===== config.mk =====
export PLATFORM = asap7
export DESIGN_NAME = channel_demux
export DESIGN_NICKNAME = d
export VERILOG_FILES = /design/src/rtl/channel_demux.sv
export SDC_FILE = /design/constraint.sdc
export NUM_CORES = 1
export LEC_CHECK = 0
export BUFFER_PORTS_ARGS = -buffer_cell BUFx2_ASAP7_75t_R
export CORE_MARGIN = 1
export CORE_UTILIZATION = 40
export CORNER = TC
export DETAILED_ROUTE_END_ITERATION = 12
export PLACE_DENSITY = 0.63
export SLEW_MARGIN = 15
export SYNTH_ARGS = -nofsm -noshare
export SYNTH_HDL_FRONTEND = slang
export SYNTH_SLANG_ARGS = --single-unit
export TNS_END_PERCENT = 30

===== constraint.sdc =====
# times in ps, capacitances in fF
create_clock -name clk -period 450 [get_ports clk]
set_input_delay 45 -clock clk [delete_from_list [all_inputs] [get_ports clk]]
set_output_delay 45 -clock clk [all_outputs]
set_load 10 [all_outputs]

===== src/rtl/channel_demux.sv =====
// channel_demux: routes one tagged byte stream to alpha/beta/gamma FIFOs (sel=3 broadcasts).
// Latency: a word accepted at edge N is presented on its channel after edge N (1 cycle).
// Backpressure: in_ready drops when a targeted FIFO is full; it never looks at out_ready.
//
// Ports:
//   clk, reset          rising-edge clock, synchronous active-high reset
//   in_valid/in_ready   upstream handshake; in_data word, in_sel route, in_cs chip select
//   out_valid[2:0]      per-channel valid (bit0 alpha, bit1 beta, bit2 gamma)
//   out_ready[2:0]      per-channel consumer ready, same bit order
//   alpha/beta/gamma    channel head words (0 while the channel is empty)
//   drop_count          saturating count of words accepted with in_cs=0
// Optional build macro CHANNEL_DEMUX_STATS_EN adds push_count_alpha/beta/gamma (16-bit, wrapping).

// Small synchronous FIFO used once per channel. head_o is forced to 0 while empty so the
// storage array itself never needs a reset.
module channel_demux_fifo #(
  parameter int WIDTH = 8,
  parameter int DEPTH = 4
) (
  input  logic             clk,
  input  logic             reset,
  input  logic             push_i,
  input  logic [WIDTH-1:0] push_dat_i,
  input  logic             pop_i,
  output logic             full_o,
  output logic             empty_o,
  output logic [WIDTH-1:0] head_o
);
  localparam int PW = $clog2(DEPTH);
  localparam int CW = PW + 1;
  localparam logic [CW-1:0] CNT_FULL = CW'(DEPTH);
  localparam logic [CW-1:0] CNT_ONE  = CW'(1);
  localparam logic [PW-1:0] PTR_ONE  = PW'(1);

  logic [WIDTH-1:0] mem_q [DEPTH];
  logic [PW-1:0]    wr_ptr_q, wr_ptr_d;
  logic [PW-1:0]    rd_ptr_q, rd_ptr_d;
  logic [CW-1:0]    count_q, count_d;
  logic             push_ok, pop_ok;

  assign full_o  = (count_q == CNT_FULL);
  assign empty_o = (count_q == '0);

  // Guards are redundant with the top-level handshakes but keep the FIFO safe on its own.
  assign push_ok = push_i & ~full_o;
  assign pop_ok  = pop_i & ~empty_o;

  always_comb begin
    wr_ptr_d = wr_ptr_q;
    rd_ptr_d = rd_ptr_q;
    count_d  = count_q;
    // DEPTH is a power of two, so plain binary increment wraps modulo DEPTH.
    if (push_ok) wr_ptr_d = wr_ptr_q + PTR_ONE;
    if (pop_ok)  rd_ptr_d = rd_ptr_q + PTR_ONE;
    case ({push_ok, pop_ok})
      2'b10:   count_d = count_q + CNT_ONE;
      2'b01:   count_d = count_q - CNT_ONE;
      default: count_d = count_q;
    endcase
  end

  always_ff @(posedge clk) begin
    if (reset) begin
      wr_ptr_q <= '0;
      rd_ptr_q <= '0;
      count_q  <= '0;
    end else begin
      wr_ptr_q <= wr_ptr_d;
      rd_ptr_q <= rd_ptr_d;
      count_q  <= count_d;
    end
  end

  // A write in the reset cycle is dropped; contents are invisible anyway once count is 0.
  always_ff @(posedge clk) begin
    if (push_ok && !reset) begin
      mem_q[wr_ptr_q] <= push_dat_i;
    end
  end

  assign head_o = empty_o ? '0 : mem_q[rd_ptr_q];

endmodule

module channel_demux #(
  parameter int WIDTH = 8,
  parameter int DEPTH = 4
) (
  input  logic             clk,
  input  logic             reset,
  input  logic             in_valid,
  output logic             in_ready,
  input  logic [WIDTH-1:0] in_data,
  input  logic [1:0]       in_sel,
  input  logic             in_cs,
  output logic [2:0]       out_valid,
  input  logic [2:0]       out_ready,
  output logic [WIDTH-1:0] alpha,
  output logic [WIDTH-1:0] beta,
  output logic [WIDTH-1:0] gamma,
  output logic [7:0]       drop_count
`ifdef CHANNEL_DEMUX_STATS_EN
  ,
  output logic [15:0]      push_count_alpha,
  output logic [15:0]      push_count_beta,
  output logic [15:0]      push_count_gamma
`endif
);

  logic [2:0]       sel_hit;
  logic [2:0]       push;
  logic [2:0]       pop;
  logic [2:0]       full;
  logic [2:0]       empty;
  logic [WIDTH-1:0] head [3];
  logic             accept;
  logic [7:0]       drop_q, drop_d;

  // One-hot channel decode; broadcast targets every channel.
  always_comb begin
    sel_hit = 3'b000;
    case (in_sel)
      2'd0:    sel_hit = 3'b001;
      2'd1:    sel_hit = 3'b010;
      2'd2:    sel_hit = 3'b100;
      default: sel_hit = 3'b111;
    endcase
  end

  // Ready only if no targeted channel is full, which makes a broadcast all-or-nothing.
  // Dropped words (cs=0) are always accepted.
  assign in_ready = ~in_cs | ~(|(full & sel_hit));
  assign accept   = in_valid & in_ready;
  assign push     = {3{accept & in_cs}} & sel_hit;

  assign out_valid = ~empty;
  assign pop       = out_valid & out_ready;

  for (genvar i = 0; i < 3; i++) begin : g_chan
    channel_demux_fifo #(
      .WIDTH (WIDTH),
      .DEPTH (DEPTH)
    ) u_fifo (
      .clk        (clk),
      .reset      (reset),
      .push_i     (push[i]),
      .push_dat_i (in_data),
      .pop_i      (pop[i]),
      .full_o     (full[i]),
      .empty_o    (empty[i]),
      .head_o     (head[i])
    );
  end

  assign alpha = head[0];
  assign beta  = head[1];
  assign gamma = head[2];

  // Saturating drop counter.
  always_comb begin
    drop_d = drop_q;
    if (accept && !in_cs && (drop_q != 8'hFF)) begin
      drop_d = drop_q + 8'd1;
    end
  end

  always_ff @(posedge clk) begin
    if (reset) begin
      drop_q <= '0;
    end else begin
      drop_q <= drop_d;
    end
  end

  assign drop_count = drop_q;

`ifdef CHANNEL_DEMUX_STATS_EN
  logic [15:0] pcnt_q [3];
  logic [15:0] pcnt_d [3];

  // Push counters wrap naturally at 16 bits.
  always_comb begin
    for (int i = 0; i < 3; i++) begin
      pcnt_d[i] = pcnt_q[i];
      if (push[i]) pcnt_d[i] = pcnt_q[i] + 16'd1;
    end
  end

  always_ff @(posedge clk) begin
    if (reset) begin
      for (int i = 0; i < 3; i++) pcnt_q[i] <= '0;
    end else begin
      for (int i = 0; i < 3; i++) pcnt_q[i] <= pcnt_d[i];
    end
  end

  assign push_count_alpha = pcnt_q[0];
  assign push_count_beta  = pcnt_q[1];
  assign push_count_gamma = pcnt_q[2];
`endif

endmodule


Yosys cells after proc, flatten, opt, wreduce, memory -nomap -nowiden --
Memory sizes are Yosys's and may differ from the RTL's. A register that Yosys moved wholly into a read port is not among the register bits. Index checks and enable logic that the tools add are counted.
Operators by class: reduce and logical (&&, ||, !) cells 15, bitwise gates (word level) 21, eq/ne operators 12, multiplexer cells 19, add/subtract/negate cells 13
Operators with widths (count):
- 8-bit 2-to-1 mux | 3
- 3-bit one-hot mux with 2 select lines | 3
- 2-bit by 1-bit adder with 2-bit output (second input constant) | 6
- 2-bit 2-to-1 mux | 6
- 3-bit by 1-bit adder with 3-bit output (second input constant) | 3
- 3-bit bitwise AND | 3
- 3-bit == test (second input constant) | 3
- 3-bit zero test | 3
- 3-bit one-hot mux with 3 select lines | 1
- 3-bit by 1-bit subtractor with 3-bit output (second input constant) | 3
- 8-bit by 1-bit adder with 8-bit output (second input constant) | 1
- 1-bit bitwise AND | 8
- 2-bit by 1-bit == test with 1-bit output (second input constant) | 4
- 2-bit == test (second input constant) | 4
- 8-bit != test (second input constant) | 1
- 1-bit NOT | 8
- 1-bit 2-to-1 mux | 6
- 2-bit nonzero test | 3
- 1-bit logical AND | 5
- 3-bit NOT | 1
- 3-bit OR reduction | 1
- 1-bit zero test | 2
- 2-bit zero test | 1
- 1-bit OR | 1
Word-level totals: RAM bits 96, input bits 17, word-level logic and storage cells 93, register bits after elaboration 29, memories kept 3
Memories:
- g_chan[0].u_fifo.mem_q | depth 4, width 8, read ports 1, clocked after Yosys merged registers in 1, wr ports 1, RTL line 35 | logic [WIDTH-1:0] mem_q [DEPTH];
- g_chan[1].u_fifo.mem_q | depth 4, width 8, read ports 1, clocked after Yosys merged registers in 1, wr ports 1, RTL line 35
- g_chan[2].u_fifo.mem_q | depth 4, width 8, read ports 1, clocked after Yosys merged registers in 1, wr ports 1, RTL line 35

Logic depth before layout (Yosys ltp) --
Gate-level depths: netlist (run 1).
depth after elaboration 13, depth in mapped cells 9

Hierarchy --
A second synthesis (run 1) with hierarchy kept.
Unflattened totals: cell total of the unflattened synthesis 778, area, all modules 97.074 sq um
Modules (own cells, without submodules):
- channel_demux_fifo at g_chan[1].u_fifo ... | sequential area each 11.956 sq um, instances 2, cells an instance 237, area each 29.904 sq um
- channel_demux_fifo at g_chan[0].u_fifo | sequential area each 11.956 sq um, instances 1, cells an instance 237, area each 29.874 sq um
- channel_demux | sequential area each 2.333 sq um, instances 1, cells an instance 67, area each 7.392 sq um

Worst setup path before layout (run 1) --
No wires, ideal clock.
path kind reg2reg, from reg g_chan[1].u_fifo.count_q[0], to mem g_chan[0].u_fifo.mem_q[3][6], stages on the path, launching flop included 9, arrival 279.5 ps, library setup time 18.0 ps, path buffers 3, clock period less this slack 297.4 ps, setup slack 152.6 ps, path through DFFHQNx1 > AND2x2 > AO33x2 > BUFx6f > OR3x1 > BUFx3 > BUFx3 > NAND2x1 > OA21x2
Between the ends: cells in the longest elaborated chain, start to end 12
Ends and longest elaborated chain:
- start: declaration | RTL line 38 | logic [CW-1:0] count_q, count_d;
- start signal: assignment | RTL line 70 | count_q <= count_d;
- 3-bit == test | RTL line 41 | assign full_o = (count_q == CNT_FULL);
- 3-bit bitwise AND | RTL line 132 | assign in_ready = ~in_cs | ~(|(full & sel_hit));
- 3-bit OR reduction | RTL line 132
- 1-bit NOT | RTL line 132
- 1-bit OR | RTL line 132
- 1-bit bitwise AND | RTL line 133 | assign accept = in_valid & in_ready;
- 1-bit bitwise AND | RTL line 134 | assign push = {3{accept & in_cs}} & sel_hit;
- 3-bit bitwise AND | RTL line 134
- 1-bit bitwise AND | RTL line 45 | assign push_ok = push_i & ~full_o;
- 1-bit logical AND | RTL line 76 | if (push_ok && !reset) begin
- 1-bit 2-to-1 mux | RTL line 76
- 1-bit 2-to-1 mux (not written as such) | RTL line 77 | mem_q[wr_ptr_q] <= push_dat_i;
- end: declaration | RTL line 35
No other way between the ends.

==> results of run 1 <==
-- cell families (layout without fill, tap and decap cells) --
group	count (synthesis)	after routing	share of synthesized area (%)
buffers and inverters	132	169	8.89
XOR/XNOR	13	13	2.27
AND/OR/NAND/NOR	247	247	24.6
AO/OA/AOI/OAI	204	204	23.2
flip-flops	131	131	41.0
-- power by group through the flow --
stage / registers, mW / clock network, mW / logic [mW]
floorplan: 0.459 / 0 / 0.208
global placement: 0.464 / 0 / 0.229
detailed placement: 0.464 / 0 / 0.231
CTS: 0.454 / 0.412 / 0.232
global route: 0.456 / 0.424 / 0.241
finish: 0.454 / 0.408 / 0.231
-- critical path: stages (launching register included) --
cell and delay [ps]:
DFFHQNx1 106, BUFx6f 45, NAND2x1 11, OA211x2 36
OA21x2 25, BUFx2 35
-- stage by stage --
stage                     worst slack (ps)  util [%]  instances
after global placement                 111      41.6        843
after detailed placement               103      41.6        843
after global routing                  40.0      44.3        876
final                                 55.9      44.3        876
after floorplan                        153         -        727
after CTS                             56.1      44.3        876
-- final timing paths --
check | startpoint | to
max | register | beta[1]
min | in_data[3] | g_chan[2].u_fifo.mem_q[1][3]$_DFFE_PP_
max reg2reg | g_chan[2].u_fifo.count_q[0]$_SDFFE_PP0P_ | g_chan[2].u_fifo.mem_q[1][0]$_DFFE_PP_
min reg2reg | drop_count[4]$_SDFFE_PP0P_ | drop_count[4]$_SDFFE_PP0P_
-- state kept, by name, indices dropped and copies added (netlist names), named ones only --
name,count
drop_count,8
g_chan.u_fifo.count_q,9
g_chan.u_fifo.mem_q,96
g_chan.u_fifo.rd_ptr_q,6
g_chan.u_fifo.wr_ptr_q,6
-- synth_stat cells (8+ instances only) --
cell type  count
AND4x1         9
AND2x2        18
OA211x2       52
AO21x1        58
BUFx6f         8
AND3x1        18
BUFx3         16
OR3x1         17
INVx1         80
NAND2x1      101
OA21x2        71
BUFx2         24
DFFHQNx1     131
XNOR2x2        9
NOR2x1        60
-- routing by layer --
layer,global-route usage (%),vias to the layer above,wire length (um)
M1,-,2472,-
M2,15.2,3310,679
M3,14.1,241,828
M4,2.10,60,101
M5,2.74,0,66
M6,0,0,0
M7,0,-,0
-- cell type report --
cell class / count / share of cell area, %
Clock inverter: 7 / 0.586
Clock buffer: 25 / 5.38
Inverter: 80 / 3.43
Multi-Input combinational cell: 464 / 45.7
Sequential cell: 131 / 37.5
Timing Repair Buffer: 57 / 4.19
Tap cell: 112 / 3.20
==> impl_metrics.toml, run 1 <==
[power]
p_total_mw = 1.09
pwr-share-seq_pct = 41.5
p_per_area_nw_per_um2 = 10700
power_switching_mw = 0.298
pwr-share-comb_pct = 21.1
p_int_mw = 0.795
clock_power_share_pct = 37.3
peakVddDrop_v = 0.00262
p_leak_nw = 93.3
sw_frac_of_total_pct = 27.2

[timing]
fin_setup_tns_ps = 0
fin_crit_ps = 394
max_freq_mhz = 2540
finalHoldViolations = 0
tightest_slew_ps = 152
drv_slew = 0
finalSetupViolations = 0
period_share_pct = 87.6
holdWs_ps = 5.92
clock_skew_ps = 5.04
maxSlewHeadroom_pct = 52.6
rsz0062_at_grt = "no"

[finish]
final_cell_area_sq_um = 102
drive_gt1_share_pct = 34.0
nets = 768
antenna_cells = 0
most-common-layout-cells = "131 x DFFHQNx1, 101 x NAND2x1, 80 x INVx1, 71 x OA21x2, 60 x NOR2x1"
layout_commonest_cell = "DFFHQNx1"
multi_input_area_sq_um = 46.6
ff_latch_area_sq_um = 38.2
area_growth_pct = 9.49
n_fill_cell = 1106

[synthesis]
yosysWarnings = 1
synth_top_area_cell = "DFFHQNx1"
synth_area_leaders = "DFFHQNx1 41%, NAND2x1 9.5%, OA21x2 7.8%"
syn-num-nets = 744
yosys_register_bits = 131
synth_top_area_share_pct = 41.0
async_reset_ff_share_pct = 0
synth_cell_types = 34
avgSynthCellArea_sq_um = 0.128
synth_cells = 727
netlist_area_sq_um = 93.1
synth_seq_area_share_pct = 41.0
ys_dominant_reg_cell = "DFFHQNx1"

[critical_path]
critPathCaptureType = "output pin"
critPathRequiredTime_ps = 405
cp_data_arrival_time_ps = 349
crit_type = "reg2out"
worstRegToRegCells = 5
path_max_fanout = 18
startpoint_type = "register"
reg2reg_slack_ps = 100

[floorplan]
core-area_sq_um = 230
die_y_um = 17.3
dieArea_sq_um = 298
die_w_um = 17.3
initial_core_util_pct = 40.4
io_pins = 53
rows = 56

[cts]
numCtsBuffers = 17
cts_resized = 0
insertion_delay_ps = 83
cts_sinks = 131
path_clk_slew_ps = 16
tritoncts = "built"
cts_root_buffer = "BUFx4"
cts-hold-fix-buffers = 1
clock_path_buffers = 2
htreeDepth = 4
cts_setup_buffers = 0

[placement]
placed_area_sq_um = 95.8
portBuffers = 52
hpwlAfterDp_um = 1200
gp_congestion = 0.525

[routing]
first_pass_iters = 4
dr.first_iter.drc_count = 88
wl_um = 1680
ant_nets = 0
drc = 0
wl_per_cell_um = 1.91
vias_per_cell = 6.94
dr_total_vias = 6083

[worst_hold_path]
hold_path_depth = 2
min_path_type = "in2reg"

[job]
cap_violations = 0

[global_route]
grt_max_degree = 33
grt_pass1_wl_um = 2710
grt_pass1_vias = 5644
grtUsageTotal_pct = 6.98
grt.overflow.total = 0

[run_status]
status = "finished, final reports clean"
Note: power is estimated with default switching activity, not from simulation.
==> run 2, diff against run 1 <==
CORE_UTILIZATION = 50   (was 40)
PLACE_DENSITY = 0.74   (was 0.63)
==> run 2 against run 1 <==
Compared with the run above: routed wire length fell by 2.0%; via count down 0.31%; clock power down 18%; first-iteration DRC count rose by 73%; largest cell class unchanged.
==> impl_metrics.toml, run 2 (synthesis gave the netlist of run 1 again) <==
[cts]
cts_sinks = 131
htreeDepth = 4
tritoncts = "built"
clock_path_buffers = 2
cts_setup_buffers = 0
cts_root_buffer = "BUFx4"
cts_resized = 0
insertion_delay_ps = 82
path_clk_slew_ps = 15
numCtsBuffers = 17
cts-hold-fix-buffers = 1

[routing]
wl_m3_um = 810
dr.first_iter.drc_count = 152
wl_um = 1640
wl_m2_um = 657
first_pass_iters = 4
dr_wl_m4_um = 131
vias_per_cell = 7.04
drc = 0
ant_nets = 0
wl_per_cell_um = 1.91
dr_total_vias = 6064

[power]
p_per_area_nw_per_um2 = 10200
peakVddDrop_v = 0.00295
p_leak_nw = 90.9

[floorplan]
io_pins = 53
die_w_um = 15.6
initial_core_util_pct = 50.7
dieArea_sq_um = 245
die_y_um = 15.6
core-area_sq_um = 184
rows = 50

[timing]
rsz0062_at_grt = "no"
fin_crit_ps = 357
fin_setup_tns_ps = 0
worst_slack_ps = 92.8
holdWs_ps = 5.43
finalSetupViolations = 0
tightest_slew_ps = 149
clock_skew_ps = 4.78
finalHoldViolations = 0
max_freq_mhz = 2800
maxSlewHeadroom_pct = 53.6
period_share_pct = 79.4
drv_slew = 0

[worst_hold_path]
hold_path_depth = 2
min_path_type = "in2reg"

[finish]
final_cell_area_sq_um = 100
drive_gt1_share_pct = 33.8
antenna_cells = 0
nets = 768
area_growth_pct = 7.69
layout_commonest_cell = "DFFHQNx1"
top_register = "g_chan.u_fifo.mem_q"
most-common-layout-cells = "131 x DFFHQNx1, 101 x NAND2x1, 80 x INVx1, 71 x OA21x2, 60 x NOR2x1"
largest_register_ffs = 96

[job]
cap_violations = 0

[placement]
place_ws_ps = 96.9
hpwlAfterDp_um = 1160
placed_area_sq_um = 95.4
gp_congestion = 0.549
portBuffers = 52

[critical_path]
critPathRequiredTime_ps = 405
critPathCaptureType = "output pin"
path_max_fanout = 13
cp_data_arrival_time_ps = 312
startpoint_type = "register"
worstRegToRegCells = 5
crit_type = "reg2out"

[global_route]
grt_pass1_wl_um = 2700
grt.overflow.total = 0
grt_max_degree = 33
grt_pass1_vias = 5910
grtUsageTotal_pct = 8.40

[run_status]
status = "finished, final reports clean"
-- run 2: cell types whose count changed in the layout (fill, tap and decap cells not counted), sizes merged --
| cell | before | now |
|---|---|---|
| INV | 87 | 82 |
| BUF | 82 | 84 |
-- run 2: final timing paths --
check        slack (ps)                                      from                                endpoint
max                  93  g_chan[2].u_fifo.count_q[0]$_SDFFE_PP0P_                                in_ready
min reg2reg          58                drop_count[4]$_SDFFE_PP0P_              drop_count[4]$_SDFFE_PP0P_
min                   5                                in_data[0]  g_chan[2].u_fifo.mem_q[3][0]$_DFFE_PP_
max reg2reg         103  g_chan[2].u_fifo.count_q[0]$_SDFFE_PP0P_  g_chan[2].u_fifo.mem_q[1][5]$_DFFE_PP_
-- run 2: per-layer routing --
metal	vias to the layer above	global-route usage (%)	part of all wire, %
M1	2470	-	-
M2	3301	19.0	40
M3	246	16.9	49
M4	47	2.59	8.0
M5	0	2.29	2.7
M6	0	0	0
M7	-	0	0
-- run 2: stage by stage --
step	power (mW)	util (%)	instances
2_1_floorplan	0.667	-	727
3_3_place_gp	0.692	51.9	831
3_5_place_dp	0.696	51.9	831
4_1_cts	1.02	54.6	861
5_1_grt	1.05	54.6	861
6_report	1.02	54.6	861
-- run 2: critical path, cell delays in order, from the launching register on --
cell	delay, ps
DFFHQNx1	77
AND2x2	35
AO33x2	56
OAI21x1	18
BUFx2	40
-- run 2: final cells by class --
| cell class | instances | area [sq um] |
|---|---|---|
| fill | 932 | 83.4 |
| multi-input combinational | 464 | 46.6 |
| sequential | 131 | 38.2 |
| clock buffer | 27 | 4.67 |
| timing repair buffer | 57 | 4.21 |
| inverter | 80 | 3.50 |
| tap | 100 | 2.92 |
| clock inverter | 2 | 0.146 |
-- run 2: report_power, final --
group	leakage, nW	switching (mW)	total [mW]	internal [mW]
sequential	28.9	0.0382	0.455	0.417
combinational	55.2	0.116	0.233	0.116
clock	6.82	0.129	0.335	0.205
total	90.9	0.283	1.02	0.738
